## src/rtl/mac_pkg.sv

```systemverilog
// mac_pkg: shared widths, opcodes, FSM states and fixed MAC pin patterns for mac_sequencer.
package mac_pkg;
  localparam int DATA_W = 8;
  localparam int RES_W = 17;
  localparam logic OP_SUMP = 1'b0;
  localparam logic OP_TRI = 1'b1;
  typedef enum logic [2:0] {
    ST_IDLE       = 3'd0,
    ST_TRI_S1     = 3'd1,
    ST_TRI_S2     = 3'd2,
    ST_SUMP_WAIT  = 3'd3,
    ST_SUMP_ISSUE = 3'd4,
    ST_DRAIN      = 3'd5,
    ST_RESULT     = 3'd6
  } state_e;
  typedef struct packed {
    logic [DATA_W-1:0] in_1;
    logic [DATA_W-1:0] in_2;
    logic [DATA_W-1:0] in_add;
    logic              mode;
    logic              mul_mux;
    logic              adder_mux;
  } mac_pins_t;
  localparam mac_pins_t PINS_OFF = '0;
  // Adding zero to the accumulator keeps it intact between streamed pairs
  localparam mac_pins_t PINS_HOLD = '{in_1: 8'd0, in_2: 8'd0, in_add: 8'd0, mode: 1'b0, mul_mux: 1'b0, adder_mux: 1'b1};
endpackage

```

## src/rtl/mac_sequencer.sv

```systemverilog
// mac_sequencer: sequences an external MAC unit for trinomial and sum-of-products commands.
module mac_sequencer
  import mac_pkg::*;
#(
  parameter int MAC_LATENCY = 2,
  parameter int LEN_W = 4
) (
  input  logic              clk,
  input  logic              reset,
  input  logic              cmd_valid,
  output logic              cmd_ready,
  input  logic              cmd_op,
  input  logic [LEN_W-1:0]  cmd_len,
  input  logic [DATA_W-1:0] cmd_a,
  input  logic [DATA_W-1:0] cmd_x,
  input  logic [DATA_W-1:0] cmd_b,
  input  logic [DATA_W-1:0] cmd_c,
  input  logic              op_valid,
  output logic              op_ready,
  input  logic [DATA_W-1:0] op_in1,
  input  logic [DATA_W-1:0] op_in2,
  output logic [DATA_W-1:0] mac_in_1,
  output logic [DATA_W-1:0] mac_in_2,
  output logic [DATA_W-1:0] mac_in_add,
  output logic              mac_mode,
  output logic              mac_mul_input_mux,
  output logic              mac_adder_input_mux,
  input  logic [RES_W-1:0]  mac_output,
  output logic              res_valid,
  input  logic              res_ready,
  output logic [RES_W-1:0]  res_data,
  output logic              busy
);
  localparam int CNT_W = $clog2(MAC_LATENCY + 1);
  localparam logic [CNT_W-1:0] CNT_LAST = CNT_W'(MAC_LATENCY - 1);

  state_e            state_q, state_d;
  logic [DATA_W-1:0] a_q, a_d, x_q, x_d, b_q, b_d, c_q, c_d, p1_q, p1_d, p2_q, p2_d;
  logic [LEN_W-1:0]  rem_q, rem_d;
  logic              first_q, first_d;
  logic [CNT_W-1:0]  cnt_q, cnt_d;
  logic [RES_W-1:0]  res_q, res_d;
  mac_pins_t         pins;

  always_comb begin
    state_d = state_q;
    a_d = a_q;
    x_d = x_q;
    b_d = b_q;
    c_d = c_q;
    p1_d = p1_q;
    p2_d = p2_q;
    rem_d = rem_q;
    first_d = first_q;
    res_d = res_q;
    cnt_d = (state_q == ST_DRAIN) ? cnt_q + CNT_W'(1) : '0;
    pins = PINS_OFF;
    unique case (state_q)
      ST_IDLE: if (cmd_valid) begin
        a_d = cmd_a;
        x_d = cmd_x;
        b_d = cmd_b;
        c_d = cmd_c;
        rem_d = cmd_len;
        first_d = 1'b1;
        res_d = '0;
        state_d = (cmd_op == OP_TRI) ? ST_TRI_S1 : (cmd_len != '0) ? ST_SUMP_WAIT : ST_RESULT;
      end
      ST_TRI_S1: begin
        pins = '{a_q, x_q, b_q, 1'b1, 1'b0, 1'b0};
        state_d = ST_TRI_S2;
      end
      ST_TRI_S2: begin
        pins = '{a_q, x_q, c_q, 1'b1, 1'b1, 1'b0};
        state_d = ST_DRAIN;
      end
      ST_SUMP_WAIT: begin
        pins = PINS_HOLD;
        if (op_valid) begin
          p1_d = op_in1;
          p2_d = op_in2;
          rem_d = rem_q - LEN_W'(1);
          state_d = ST_SUMP_ISSUE;
        end
      end
      ST_SUMP_ISSUE: begin
        pins = '{p1_q, p2_q, 8'd0, 1'b0, 1'b0, !first_q};
        first_d = 1'b0;
        state_d = (rem_q == '0) ? ST_DRAIN : ST_SUMP_WAIT;
      end
      ST_DRAIN: if (cnt_q == CNT_LAST) begin
        res_d = mac_output;
        state_d = ST_RESULT;
      end
      ST_RESULT: state_d = res_ready ? ST_IDLE : ST_RESULT;
      default: state_d = ST_IDLE;
    endcase
  end

  always_ff @(posedge clk) begin
    if (reset) begin
      state_q <= ST_IDLE;
      a_q <= '0;
      x_q <= '0;
      b_q <= '0;
      c_q <= '0;
      p1_q <= '0;
      p2_q <= '0;
      rem_q <= '0;
      first_q <= 1'b0;
      cnt_q <= '0;
      res_q <= '0;
    end else begin
      state_q <= state_d;
      a_q <= a_d;
      x_q <= x_d;
      b_q <= b_d;
      c_q <= c_d;
      p1_q <= p1_d;
      p2_q <= p2_d;
      rem_q <= rem_d;
      first_q <= first_d;
      cnt_q <= cnt_d;
      res_q <= res_d;
    end
  end

  assign cmd_ready = state_q == ST_IDLE;
  assign busy = state_q != ST_IDLE;
  assign op_ready = state_q == ST_SUMP_WAIT;
  assign res_valid = state_q == ST_RESULT;
  assign res_data = res_q;
  assign mac_in_1 = pins.in_1;
  assign mac_in_2 = pins.in_2;
  assign mac_in_add = pins.in_add;
  assign mac_mode = pins.mode;
  assign mac_mul_input_mux = pins.mul_mux;
  assign mac_adder_input_mux = pins.adder_mux;
endmodule

```

## config.mk

```make
export PLATFORM = ihp-sg13g2
export DESIGN_NAME = mac_sequencer
export DESIGN_NICKNAME = d
export VERILOG_FILES = /design/src/rtl/mac_pkg.sv /design/src/rtl/mac_sequencer.sv
export SDC_FILE = /design/constraint.sdc
export NUM_CORES = 1
export LEC_CHECK = 0
export BUFFER_PORTS_ARGS = -buffer_cell sg13g2_buf_2
export CORE_UTILIZATION = 25
export DETAILED_ROUTE_END_ITERATION = 12
export GPL_ROUTABILITY_DRIVEN = 0
export REMOVE_ABC_BUFFERS = 1
export SLEW_MARGIN = 20
export SYNTH_ARGS = -nofsm -noshare
export SYNTH_HDL_FRONTEND = slang
export SYNTH_SLANG_ARGS = --single-unit
```

## constraint.sdc

```tcl
create_clock -name clk -period 1.1 [get_ports clk]
set_input_delay 0.11 -clock clk [delete_from_list [all_inputs] [get_ports clk]]
set_output_delay 0.11 -clock clk [all_outputs]
set_load 0.005 [all_outputs]
```

# Yosys cells after proc, flatten, opt, wreduce, memory -nomap -nowiden
# Index checks and enable logic that the tools add are counted.
# classes
addsub	2
n_mul	0
div_mod_pow	0
magnitude_cmp	0
n_eq_ne	10
shifts	0
mux	17
bitwise	1
reduce_logical	15
# ops
cell	count
one-hot mux 27 bit (4 select lines)	1
2-to-1 mux 17 bit	2
one-hot mux 17 bit (2 select lines)	1
2-to-1 mux 3 bit	7
one-hot mux 3 bit (7 select lines)	1
equality test 3 bit (second input constant)	3
AND reduction 3 bit	3
2-to-1 mux 4 bit	2
one-hot mux 4 bit (2 select lines)	1
equality test 3 x 2 -> 1 bit (second input constant)	2
AND reduction 2 bit	3
nonzero test 2 bit	3
logical NOT 4 bit	1
!= test 2 bit (second input constant)	2
nonzero test 4 bit	1
subtractor 4 x 1 -> 4 bit (second input constant)	1
equality test 3 x 1 -> 1 bit (second input constant)	1
logical NOT 3 bit	1
nonzero test 3 bit	1
adder 2 x 1 -> 2 bit (second input constant)	1
equality test 2 x 1 -> 1 bit (second input constant)	1
!= test 2 x 1 -> 1 bit (second input constant)	1
one-hot mux 1 bit (2 select lines)	1
OR reduction 2 bit	1
3 further kinds	3
# totals
ff_bits	75
latch_bits	0
ram_bits	0
mem_bits_ro	0
in_bits	75
out_inout_bits	48
memories	0

# Depth between registers and ports, before layout
# Gate-level depths: netlist of run 1.
# depth
ltp_word	5
depth_mapped	7
mapped_depth_nobuf	4

# Worst setup path after synthesis of run 1
# OpenSTA, ideal clock, no wires.
# synth_timing
path_type	register to register
from	register state_q[0]
to	register a_q[0]
arrival_ps	844
required_time_ps	973
setup_slack_ps	129
stages_incl_launch_ff	8
n_path_buf	3
period_less_slack_ps	971
path_cell_list	dfrbpq_1 buf_8 nor3_2 and2_1 buf_8 buf_8 nand2_2 a21oi_2
# synth_via
elab_chain_cells	2
# synth_rtl
item	line	source
start: declaration	mac_sequencer.sv:37	state_e state_q, state_d;
start signal: assignment	mac_sequencer.sv:114	state_q <= state_d;
logical NOT 3 bit	-	
via cmd_ready	mac_sequencer.sv:11	output logic cmd_ready,
AND reduction 2 bit (no line)	-	
end signal: assignment	mac_sequencer.sv:103	a_q <= '0;
end signal: assignment	mac_sequencer.sv:115	a_q <= a_d;
end: declaration	mac_sequencer.sv:38	logic [DATA_W-1:0] a_q, a_d, x_q, x_d, b_q, b_d, c_q, c_d, p1_q, p1_d, p2_q, p2_d;
# The timed path passes the listed nets, and every way through them passes these cells.
# A chain may end at the register's enable or synchronous reset.

# Worst setup path in the final report of run 1
# layout_timing
from	register state_q[0]
to	output port mac_in_1[0]
# layout_via
elab_chain_cells	2
word_cells_on_any_way	5
cone_classes	4 x eq/ne; 1 x mux
# layout_rtl
item	line	source
equality test 3 bit, or another cell as far along	mac_sequencer.sv:58	unique case (state_q)
one-hot mux 27 bit (4 select lines) (*)	mac_sequencer.sv:58	
end: declaration	mac_sequencer.sv:22	output logic [DATA_W-1:0] mac_in_1,
# Mark *: on every way between the ends. The rest lies on a longest branch, timed or not.

==> reports/metrics.csv, run 1 <==
stage,metric,value,unit
sta,grt_setup_unrepaired,yes,
synth,synth.avg_cell_area,15.9,µm²
floorplanning,die_w,202,µm
worst_setup_path,r2r_cells,8,
route,wl_metal2,10.9,mm
sta,skew,0.0180,ns
worst_setup_path,worstPathRequired,0.99,ns
worst_setup_path,crit_path_start,state_q[0],
cts,cts_tree,built,
synth,ys_ff_latch,75,
synth,yosys_warnings,1,
sta,drv_fanout,1,
place,place_hpwl,13.4,mm
cts,clk_pin_slew_worst_paths,0.03,ns
final_layout,syn_to_final_growth,73.6,%
power_and_ir_drop,leakagePower,1.04,µW
synth,synth_mux_area_share,1.04,%
synth,synth_area_leaders,"dfrbpq_1 (53%), nand2_1 (11%), a21oi_1 (8.1%)",
floorplanning,rows,43,
global_routing,grt_pass1_wl,28.1,mm
sta,finalHoldViolations,0,
synth,synth_top_area_share,52.7,%
sta,tightest_slew,0.298,ns
global_routing,antenna_found_initial,0,
place,port_buffers,122,
floorplanning,die_y,202,µm
synth,synth_comb_area_leader,simple AND/OR/NAND/NOR gates,
final_layout,drive_gt1_share,42.0,%
sta,slew_headroom,88.1,%
sta,report.final.slew_viol_count,0,
cts,cts_num_sinks,75,
synth,synth_xor_area_share,0.416,%
synth,yosysSeqAreaShare,52.7,%
route,viasPerCell,5.05,
floorplanning,io_pins,123,
place,pre_cts_slack,-0.0149,ns
route,wl_metal4,83,µm
global_routing,grt_pass1_vias,4180,
route,top_layer,Metal4,
route,metal3_length,7.96,mm
route,detail-route-antenna-nets,0,
floorplanning,core,27100,µm²
route,drtPass1Iterations,4,
sta,max_freq,771,MHz
synth,synth_cells,439,
route,drcViolationCount,0,
route,wl_per_cell,24.2,µm
worst_setup_path,regToRegStartpoint,state_q[0],
floorplanning,start_util,25.8,%
final_layout,stdcell_count,783,
worst_setup_path,critPathCapture,mac_in_1[0],
cts,clockBufferDepth,2,
route,routed_wl,19.0,mm
global_routing,grt_max_degree,17,
sta,period_share,118,%
job,max_cap_violations,0,
worst_setup_path,reg2reg_to,rem_q[3],
worst_setup_path,cp-end-kind,primary output,
route,drt-initial-drc-count,130,
worst_hold_path,hp-class,primary input to flip-flop,
place,dp_cells,663,
synth,synthTopCellsByCount,"nand2_1 (106), dfrbpq_1 (75), a21oi_1 (62)",
synth,synth_compound_area_share,16.4,%
synth,synth-simple-area-share,21.6,%
floorplanning,tap_cells,0,
cts,htree_levels,4,
cts,cts_root_buf,buf_8,
global_routing,gr-total-overflow,0,
worst_setup_path,path_class,flip-flop to primary output,
sta,layout_setup_ws,-0.197,ns
final_layout,diodes,0,
floorplanning,dieArea,40800,µm²
power_and_ir_drop,ir_drop,0.0128,V
synth,yosysMostFrequentCell,nand2_1,
worst_setup_path,cp.arrival,1.19,ns
power_and_ir_drop,power_density,944,nW/µm²
outcome,failed_checks,"fanout limit, setup timing",
final_layout,nNetsFinal,855,
synth,yosysTopAreaCell,dfrbpq_1,
route,routed-via-count,3952,
cts,cts_buffers,17,
synth,synth_ff_type,dfrbpq_1,
synth,syn_area,6970,µm²
global_routing,grt_usage,6.08,%
sta,fin_crit,1.30,ns
worst_setup_path,start_kind,flip-flop,
sta,setup_viol,81,
cts,clock_latency,0.31,ns
outcome,status,"finished, violations left",
worst_setup_path,crit_fanout,8,
worst_setup_path,r2r_slack,-0.11,ns
synth,synth_cell_types,28,
-- per-stage QoR --
stage	total power, µW	hold WS (ns)	cell area, µm²	utilization [%]	setup TNS [ns]
2_1_floorplan	5420	0.160	7090	-	-14.91
3_3_place_gp	6760	0.278	8900	32.9	-0.00440
3_5_place_dp	6790	0.279	8900	32.9	-0.106
4_1_cts	10600	0.00842	11300	41.8	-6.19
5_1_grt	11900	0.0201	12100	44.7	-16.27
6_report	11400	0.0743	12100	44.7	-6.50
-- placed cells by master (no fill, tap or decap), types with 23 or more instances in the layout --
cell type and instances:
buf_2 136, tiehi 75, dfrbpq_1 72, dlygate4sd3_1 67, nand2_2 61, nand2_1 56
a21oi_2 47, buf_8 36, buf_1 33, a22oi_1 26, inv_1 26, a21oi_1 26
buf_16 23
-- sequential cells by signal, summed over array words and instances, names as in the netlist, 3 cells and up --
signal and count:
p1_q 8, res_data 17, c_q 8, state_q 3
b_q 8, x_q 8, a_q 8, p2_q 8
rem_q 4
-- logic make-up after synthesis --
| family | Yosys count |
|---|---|
| xor+xnor | 2 |
| compound gates | 112 |
| buf+inv | 59 |
| other cells | 1 |
| simple gates | 186 |
| flops | 75 |
| mux | 4 |
-- worst max-delay path, cell delays in order, from the launching register on --
cell,delay (ns)
dfrbpq_2,0.20
buf_8,0.08
xnor2_1,0.10
nor2_2,0.16
buf_8,0.13
a22oi_1,0.08
inv_1,0.05
buf_2,0.08
-- worst min path at each step --
stage / endpoint / cells past startpoint / from
3_5_place_dp: p1_q[4] / 3 / op_in1[4]
4_1_cts: state_q[0] / 2 / reset
3_3_place_gp: a_q[3] / 3 / cmd_a[3]
5_1_grt: state_q[0] / 3 / cmd_valid
6_report: first_q / 3 / cmd_valid
2_1_floorplan: a_q[0] / 1 / reset
-- repair_timing --
action / 4_1_cts / 5_1_grt
endpoints found under the hold margin: 66 / 1
pin swaps: 53 / 72
setup buffers: 16 / 17
hold buffers: 66 / 1
resized for setup: 76 / 106
setup endpoints to repair: 59 / 102
-- power by group --
part,total (µW),internal (µW),switching (µW)
Combinational,3940,2240,1700
Sequential,4350,4190,155
Clock,3130,2190,941
Total,11400,8630,2800
-- layout make-up --
cell class	instances	area, µm²
inverter	23	129
timing repair buffer	284	3800
sequential	75	3680
fill	1615	15000
clock inverter	5	27.2
tie	75	544
clock buffer	17	749
multi-input combinational	304	3180
-- per-layer routing --
| layer | GRT usage, % | vias to the layer above |
|---|---|---|
| Metal4 | 0 | 0 |
| Metal2 | 15.5 | 1776 |
| Metal1 | - | 2151 |
| Metal5 | 0 | - |
| Metal3 | 9.51 | 25 |
(Power assumes the default switching activity.)
==> run 2: changes to the inputs <==
- ABC_AREA: default -> 1
==> run 2 against run 1 <==
Compared with the run above:
- the flow still finishes with violations (fanout limit, setup timing)
- sequential share of layout area grew 4.3 points
- sequential power up 5.7%
- largest power group unchanged
- count of clock-buffer cells in the layout unchanged
- cell count down 4.6%
- global-route usage is 0.49 points lower
- largest cell class is now flip-flops and latches
- combinational power down 11%
- critical endpoint is now mac_in_2[4]
- worst hold slack lost 0.062 ns
- power shrank 1.9%
- setup slack gained 0.028 ns
- non-clock buffer count down 51
==> reports/metrics.csv, run 2 <==
stage,metric,value,unit,change
sta,grt_setup_unrepaired,yes,,unchanged
final_layout,fillers,1711,,was 1615
worst_setup_path,path_class,flip-flop to primary output,,unchanged
route,drt-initial-drc-count,129,,was 130
route,detail-route-antenna-nets,0,,unchanged
worst_hold_path,whs_endpoint,p1_q[5],,was first_q
worst_setup_path,regToRegStartpoint,state_q[1],,was state_q[0]
route,wl_metal2,9.70,mm,was 10.9 mm
sta,setup_viol,61,,was 81
synth,synth_top_area_share,53.7,%,was 52.7%
sta,finalHoldViolations,0,,unchanged
synth,synthTopCellsByCount,"o21ai_1 (77), dfrbpq_1 (75), a21oi_1 (66)",,"was nand2_1 (106), dfrbpq_1 (75), a21oi_1 (62)"
worst_hold_path,hold_start,op_in1[5],,was cmd_valid
worst_setup_path,cp_num_buf_inv,3,,was 4
job,max_cap_violations,0,,unchanged
cts,cts_tree,built,,unchanged
route,routed_wl,16.7,mm,was 19.0 mm
synth,ys_ff_latch,75,,unchanged
worst_hold_path,hp-class,primary input to flip-flop,,unchanged
synth,synth_area_leaders,"dfrbpq_1 (54%), o21ai_1 (10%), a21oi_1 (8.7%)",,"was dfrbpq_1 (53%), nand2_1 (11%), a21oi_1 (8.1%)"
worst_setup_path,cp.arrival,1.16,ns,was 1.19 ns
power_and_ir_drop,power_density,1060,nW/µm²,was 944 nW/µm²
sta,layout_setup_ws,-0.169,ns,was -0.197 ns
worst_setup_path,crit_cells,7,,unchanged
final_layout,diodes,0,,unchanged
sta,report.final.slew_viol_count,0,,unchanged
route,drtPass1Iterations,4,,unchanged
floorplanning,start_util,25.5,%,was 25.8%
outcome,failed_checks,"fanout limit, setup timing",,unchanged
floorplanning,dieArea,40200,µm²,was 40800 µm²
global_routing,grt_pass1_wl,24.7,mm,was 28.1 mm
sta,fin_crit,1.27,ns,was 1.30 ns
cts,cts_buffers,17,,unchanged
final_layout,syn_to_final_growth,55.0,%,was 73.6%
route,wl_metal4,408,µm,was 83 µm
worst_setup_path,start_kind,flip-flop,,unchanged
floorplanning,io_pins,123,,unchanged
cts,cts_num_sinks,75,,unchanged
sta,hold_slack,0.0121,ns,was 0.0743 ns
floorplanning,die_w,201,µm,was 202 µm
synth,yosysMostFrequentCell,o21ai_1,,was nand2_1
cts,clock_latency,0.30,ns,was 0.31 ns
final_layout,layout_commonest_cell,buf_2,,unchanged
worst_setup_path,slowest_delay,0.20,ns,about the same
place,place_hpwl,12.7,mm,was 13.4 mm
power_and_ir_drop,leakagePower,1.08,µW,was 1.04 µW
sta,tightest_slew,0.213,ns,was 0.298 ns
outcome,status,"finished, violations left",,unchanged
worst_setup_path,reg2reg_to,res_data[15],,was rem_q[3]
worst_setup_path,worstPathRequired,0.99,ns,about the same
worst_hold_path,min_path_cells,3,,unchanged
place,port_buffers,122,,unchanged
final_layout,layout_common_cells,"buf_2 (138), o21ai_1 (77), tiehi (75)",,"was buf_2 (136), tiehi (75), dfrbpq_1 (72)"
cts,cts_root_buf,buf_8,,unchanged
floorplanning,rows,43,,unchanged
cts,clk_pin_slew_worst_paths,0.03,ns,about the same
route,metal3_length,6.55,mm,was 7.96 mm
floorplanning,die_y,201,µm,was 202 µm
synth,yosys_warnings,1,,unchanged
worst_setup_path,cp_slowest_cell,dfrbpq_2,,unchanged
sta,period_share,115,%,was 118%
synth,synth_ff_type,dfrbpq_1,,unchanged
final_layout,largest_register_ffs,17,,unchanged
global_routing,antenna_found_initial,0,,unchanged
worst_setup_path,r2r_cells,10,,was 8
worst_setup_path,cp-end-kind,primary output,,unchanged
route,drcViolationCount,0,,unchanged
synth,syn_area,6850,µm²,was 6970 µm²
power_and_ir_drop,ir_drop,0.0108,V,was 0.0128 V
final_layout,drive_gt1_share,35.2,%,was 42.0%
global_routing,grt_pass1_vias,3762,,was 4180
worst_setup_path,crit_chain,"buf_8, nor3_2, nand2b_2, buf_1, nand2_2, o21ai_1, buf_2",,"was buf_8, xnor2_1, nor2_2, buf_8, a22oi_1, inv_1, buf_2"
sta,skew,0.0116,ns,was 0.0180 ns
final_layout,nNetsFinal,819,,was 855
worst_setup_path,crit_fanout,4,,was 8
sta,slew_headroom,91.5,%,was 88.1%
floorplanning,tap_cells,0,,unchanged
floorplanning,core,26800,µm²,was 27100 µm²
cts,clockBufferDepth,2,,unchanged
synth,yosysTopAreaCell,dfrbpq_1,,unchanged
cts,htree_levels,4,,unchanged
route,routed-via-count,3588,,was 3952
synth,synth_cell_types,22,,was 28
worst_setup_path,path_delay_family,simple AND/OR/NAND/NOR gates,,was buffers and inverters
sta,max_freq,788,MHz,was 771 MHz
sta,drv_fanout,1,,unchanged
synth,synth_cells,444,,was 439
global_routing,gr-total-overflow,0,,unchanged
route,viasPerCell,4.80,,was 5.05
synth,synth.avg_cell_area,15.4,µm²,was 15.9 µm²
global_routing,grt_usage,5.59,%,was 6.08%
global_routing,grt_max_degree,17,,unchanged
synth,yosysSeqAreaShare,53.7,%,was 52.7%
route,wl_per_cell,22.3,µm,was 24.2 µm
worst_setup_path,r2r_slack,-0.12,ns,was -0.11 ns
place,pre_cts_slack,-0.00267,ns,was -0.0149 ns
## run 2: changes by cell type after synthesis, moves of 4 or more
cell,change
nand3_1,-8
a221oi_1,-4
nand2_2,+11
mux2_1,-4
inv_1,+39
buf_2,-7
o21ai_1,+68
a22oi_1,-26
nand2_1,-48
a21oi_1,+4
and2_1,-7
## run 2: area by class of cell
class	count	area, µm²	share of cell area (%)
Multi-Input combinational cell	277	2620	24.7
Timing Repair Buffer	233	2630	24.7
Tie cell	75	544	5.13
Inverter	65	367	3.45
Clock inverter	5	27.2	0.256
Sequential cell	75	3680	34.7
Clock buffer	17	749	7.06
## run 2: worst max path at each step
stage | from | end
after floorplan | state_q[0] | rem_q[3]
after CTS | state_q[1] | mac_in_2[7]
final | state_q[1] | mac_in_2[4]
after global routing | state_q[1] | mac_in_2[4]
after global placement | state_q[2] | x_q[7]
after detailed placement | state_q[2] | a_q[5]
## run 2: layer usage
layer	share of wire, %	GRT usage, %
Metal2	58	14.5
Metal3	39	8.29
Metal4	2.5	0.200
Metal5	0	0
## run 2: cells by family after synthesis
kind of cell / Yosys count / synth area share [%]
buf+inv: 91 / 9.83
compound gates: 153 / 21.1
other cells: 1 / 0.106
simple gates: 123 / 15.1
flops: 75 / 53.7
xor+xnor: 1 / 0.212
## run 2: metrics by stage
| stage | setup TNS, ns | instances | total power [µW] | util, % | area [µm²] |
|---|---|---|---|---|---|
| 2_1_floorplan | -47.69 | 492 | 5820 | - | 7070 |
| 5_1_grt | -14.64 | 747 | 11800 | 39.5 | 10600 |
| 3_5_place_dp | -0.00267 | 672 | 7210 | 32.8 | 8800 |
| 3_3_place_gp | 0 | 672 | 7180 | 32.8 | 8800 |
| 4_1_cts | -4.97 | 737 | 10900 | 38.2 | 10200 |
| 6_report | -5.13 | 747 | 11200 | 39.5 | 10600 |
## run 2: worst reg2reg max path: cells and delay by family, from the launching register on
family | cells | stage delay [ns]
flops | 1 | 0.20
compound gates | 1 | 0.06
simple gates | 4 | 0.37
buf+inv | 5 | 0.47
## run 2: what timing repair did
action                                  4_1_cts  5_1_grt
resized for setup                            40       48
pin swaps                                     8       17
endpoints found under the hold margin        21        5
setup buffers                                23       11
hold buffers                                 21        5
cloned                                        0        0
endpoints found under the setup margin       38       96
## run 2: where the power goes
group	internal (µW)	switching [µW]	total, µW
logic	1740	1750	3490
clock network	2190	933	3120
registers	4420	176	4600
==> run 3: changes to the inputs <==
- SETUP_SLACK_MARGIN: default -> 0.2
==> run 3 against run 2 <==
Compared with the run above:
- the run still ends with fanout limit, setup timing unresolved
- register-to-register slack worse by 0.21 ns
- final area up 5.8%
- critical path depth up 9
- non-clock buffer count up 24
- combinational power up 21%
- largest power group unchanged
- highest routed layer is now Metal5
==> reports/metrics.csv, run 3 (synthesis results as in run 2) <==
stage,metric,value,unit,change
final_layout,drive_gt1_share,35.0,%,was 35.2%
power_and_ir_drop,seq_power_share,38.5,%,was 41.0%
power_and_ir_drop,total_power,11900,µW,was 11200 µW
final_layout,layout_commonest_cell,buf_2,,unchanged
worst_setup_path,r2r_slack,-0.33,ns,was -0.12 ns
floorplanning,core,26800,µm²,unchanged
route,wl_per_cell,22.7,µm,was 22.3 µm
place,place_hpwl,12.7,mm,unchanged
floorplanning,die_y,201,µm,unchanged
floorplanning,die_w,201,µm,unchanged
sta,grt_setup_unrepaired,yes,,unchanged
place,dpl_cell_area,8800,µm²,unchanged
power_and_ir_drop,leakagePower,1.06,µW,was 1.08 µW
final_layout,fin_area,11200,µm²,was 10600 µm²
worst_hold_path,whs_endpoint,p1_q[5],,unchanged
power_and_ir_drop,p_clk_share,26.2,%,was 27.8%
route,drtPass1Iterations,4,,unchanged
sta,skew,0.0117,ns,was 0.0116 ns
worst_hold_path,hp-class,primary input to flip-flop,,unchanged
worst_hold_path,min_path_cells,3,,unchanged
power_and_ir_drop,power_density,1060,nW/µm²,about the same
sta,fin_crit,1.43,ns,was 1.27 ns
final_layout,largest_register_ffs,17,,unchanged
worst_setup_path,reg2reg_to,state_q[1],,was res_data[15]
worst_setup_path,crit_chain,"buf_8, nor3_2, buf_1, buf_1, buf_1, buf_2, buf_1, buf_1, buf_1, buf_2, buf_1, buf_2, a21oi_2, nand3_1, nor2_1, nor2b_1",,"was buf_8, nor3_2, nand2b_2, buf_1, nand2_2, o21ai_1, buf_2"
outcome,status,"finished, violations left",,unchanged
power_and_ir_drop,ir_drop,0.0136,V,was 0.0108 V
route,drt-initial-drc-count,170,,was 129
final_layout,syn_to_final_growth,64.0,%,was 55.0%
cts,clock_latency,0.30,ns,about the same
floorplanning,rows,43,,unchanged
power_and_ir_drop,p_int,8870,µW,was 8350 µW
worst_setup_path,slowest_delay,0.20,ns,about the same
cts,clk_pin_slew_worst_paths,0.03,ns,about the same
worst_setup_path,cp_num_buf_inv,11,,was 3
worst_setup_path,crit_fanout,3,,was 4
route,drcViolationCount,0,,unchanged
floorplanning,io_pins,123,,unchanged
global_routing,gr-total-overflow,0,,unchanged
cts,htree_levels,4,,unchanged
final_layout,layout_common_cells,"buf_2 (135), o21ai_1 (77), tiehi (75)",,"was buf_2 (138), o21ai_1 (77), tiehi (75)"
route,routed_wl,17.5,mm,was 16.7 mm
job,max_cap_violations,0,,unchanged
global_routing,grt_pass1_vias,3848,,was 3762
worst_setup_path,cpMostUsedCell,buf_1,,
worst_setup_path,path_delay_family,buffers and inverters,,was simple AND/OR/NAND/NOR gates
cts,cts_num_sinks,75,,unchanged
final_layout,nNetsFinal,843,,was 819
sta,setup_viol,102,,was 61
floorplanning,dieArea,40200,µm²,unchanged
worst_setup_path,regToRegStartpoint,state_q[1],,unchanged
route,viasPerCell,4.89,,was 4.80
power_and_ir_drop,switching_share,25.7,%,was 25.5%
final_layout,diodes,0,,unchanged
sta,finalHoldViolations,0,,unchanged
cts,cts_buffers,17,,unchanged
worst_setup_path,start_kind,flip-flop,,unchanged
outcome,failed_checks,"fanout limit, setup timing",,unchanged
sta,tightest_slew,0.247,ns,was 0.213 ns
sta,drv_fanout,1,,unchanged
worst_setup_path,cp-end-kind,flip-flop,,was primary output
cts,cts_tree,built,,unchanged
sta,slew_headroom,90.2,%,was 91.5%
sta,report.final.slew_viol_count,0,,unchanged
worst_hold_path,hold_start,op_in1[5],,unchanged
floorplanning,tap_cells,0,,unchanged
sta,layout_setup_ws,-0.330,ns,was -0.169 ns
cts,clockBufferDepth,2,,unchanged
sta,max_freq,699,MHz,was 788 MHz
worst_setup_path,r2r_cells,16,,was 10
floorplanning,start_util,25.5,%,unchanged
route,detail-route-antenna-nets,0,,unchanged
worst_setup_path,cp_slowest_cell,dfrbpq_2,,unchanged
cts,cts_root_buf,buf_8,,unchanged
worst_setup_path,cp.arrival,1.62,ns,was 1.16 ns
global_routing,antenna_found_initial,0,,unchanged
global_routing,grt_usage,5.78,%,was 5.59%
sta,period_share,130,%,was 115%
worst_setup_path,path_class,flip-flop to flip-flop,,was flip-flop to primary output
power_and_ir_drop,power_switching,3070,µW,was 2860 µW
worst_setup_path,worstPathRequired,1.29,ns,was 0.99 ns
global_routing,grt_pass1_wl,25.6,mm,was 24.7 mm
global_routing,grt_max_degree,17,,unchanged
route,routed-via-count,3767,,was 3588
power_and_ir_drop,p_comb_share,35.3,%,was 31.1%
place,port_buffers,122,,unchanged
run 3: cell count changes in the layout (fill, tap and decap cells not counted), moves of 2 or more:
| cell | change |
|---|---|
| buf_8 | +4 |
| buf_2 | -3 |
| buf_1 | +20 |
| a21oi_2 | +7 |
| nand2_2 | -3 |
| buf_4 | -9 |
| nand2_1 | +3 |
| buf_16 | +10 |
| a21oi_1 | -7 |
| dlygate4sd3_1 | +2 |
run 3: repair_timing:
action                                  in CTS  in global routing
endpoints found under the hold margin       20                  6
pin swaps                                   20                 20
hold buffers                                22                  6
endpoints found under the setup margin     103                104
gates cloned                                 0                  0
setup buffers                               40                  9
gates resized for setup                     84                 39
run 3: routing by layer:
layer / vias to the layer above / routed length [µm] / track usage [%]
Metal5: - / 7 / 0
Metal3: 86 / 6720 / 8.29
Metal4: 2 / 595 / 0.200
Metal1: 2080 / - / -
Metal2: 1599 / 10200 / 15.4
run 3: worst min-delay path, delay by kind of cell:
family	cells	cell delay [ns]
buffers and inverters	1	0.06
AO/OA/AOI/OAI	2	0.10
run 3: through the flow:
step	setup WS [ns]	std cells	util, %	setup TNS (ns)	hold WS, ns
floorplan	-1.33	492	-	-47.69	0.160
global placement	0.0247	672	32.8	0	0.260
detailed placement	-0.00267	672	32.8	-0.00267	0.257
CTS	-0.207	756	40.2	-7.01	0.00212
global route	-0.422	771	41.8	-27.02	0.00468
finish	-0.330	771	41.8	-16.64	0.0110
run 3: area by class of cell:
cell class	instances	area (µm²)
fillers	1665	15600
repair buffers	257	3190
clock buffers	17	749
clock inverters	5	27.2
inverters	65	377
multi-input cells	277	2660
tie cells	75	544
flip-flops and latches	75	3680
run 3: power groups by stage:
stage	clock, µW	sequential (µW)	combinational, µW
after floorplan	0	4590	1240
after global placement	0	4600	2590
after detailed placement	0	4610	2600
after CTS	3200	4590	3770
after global routing	3340	4640	4570
final	3130	4600	4210
run 3: how the worst max path moves through the flow:
| stage | startpoint | end | slack, ns | cells past startpoint |
|---|---|---|---|---|
| 6_report | state_q[1] | state_q[1] | -0.33 | 16 |
| 5_1_grt | state_q[1] | state_q[1] | -0.42 | 16 |
| 4_1_cts | state_q[1] | mac_in_2[7] | -0.21 | 7 |
| 3_5_place_dp | state_q[2] | a_q[5] | -0.003 | 8 |
| 3_3_place_gp | state_q[2] | x_q[7] | 0.02 | 8 |
| 2_1_floorplan | state_q[0] | rem_q[3] | -1.33 | 5 |
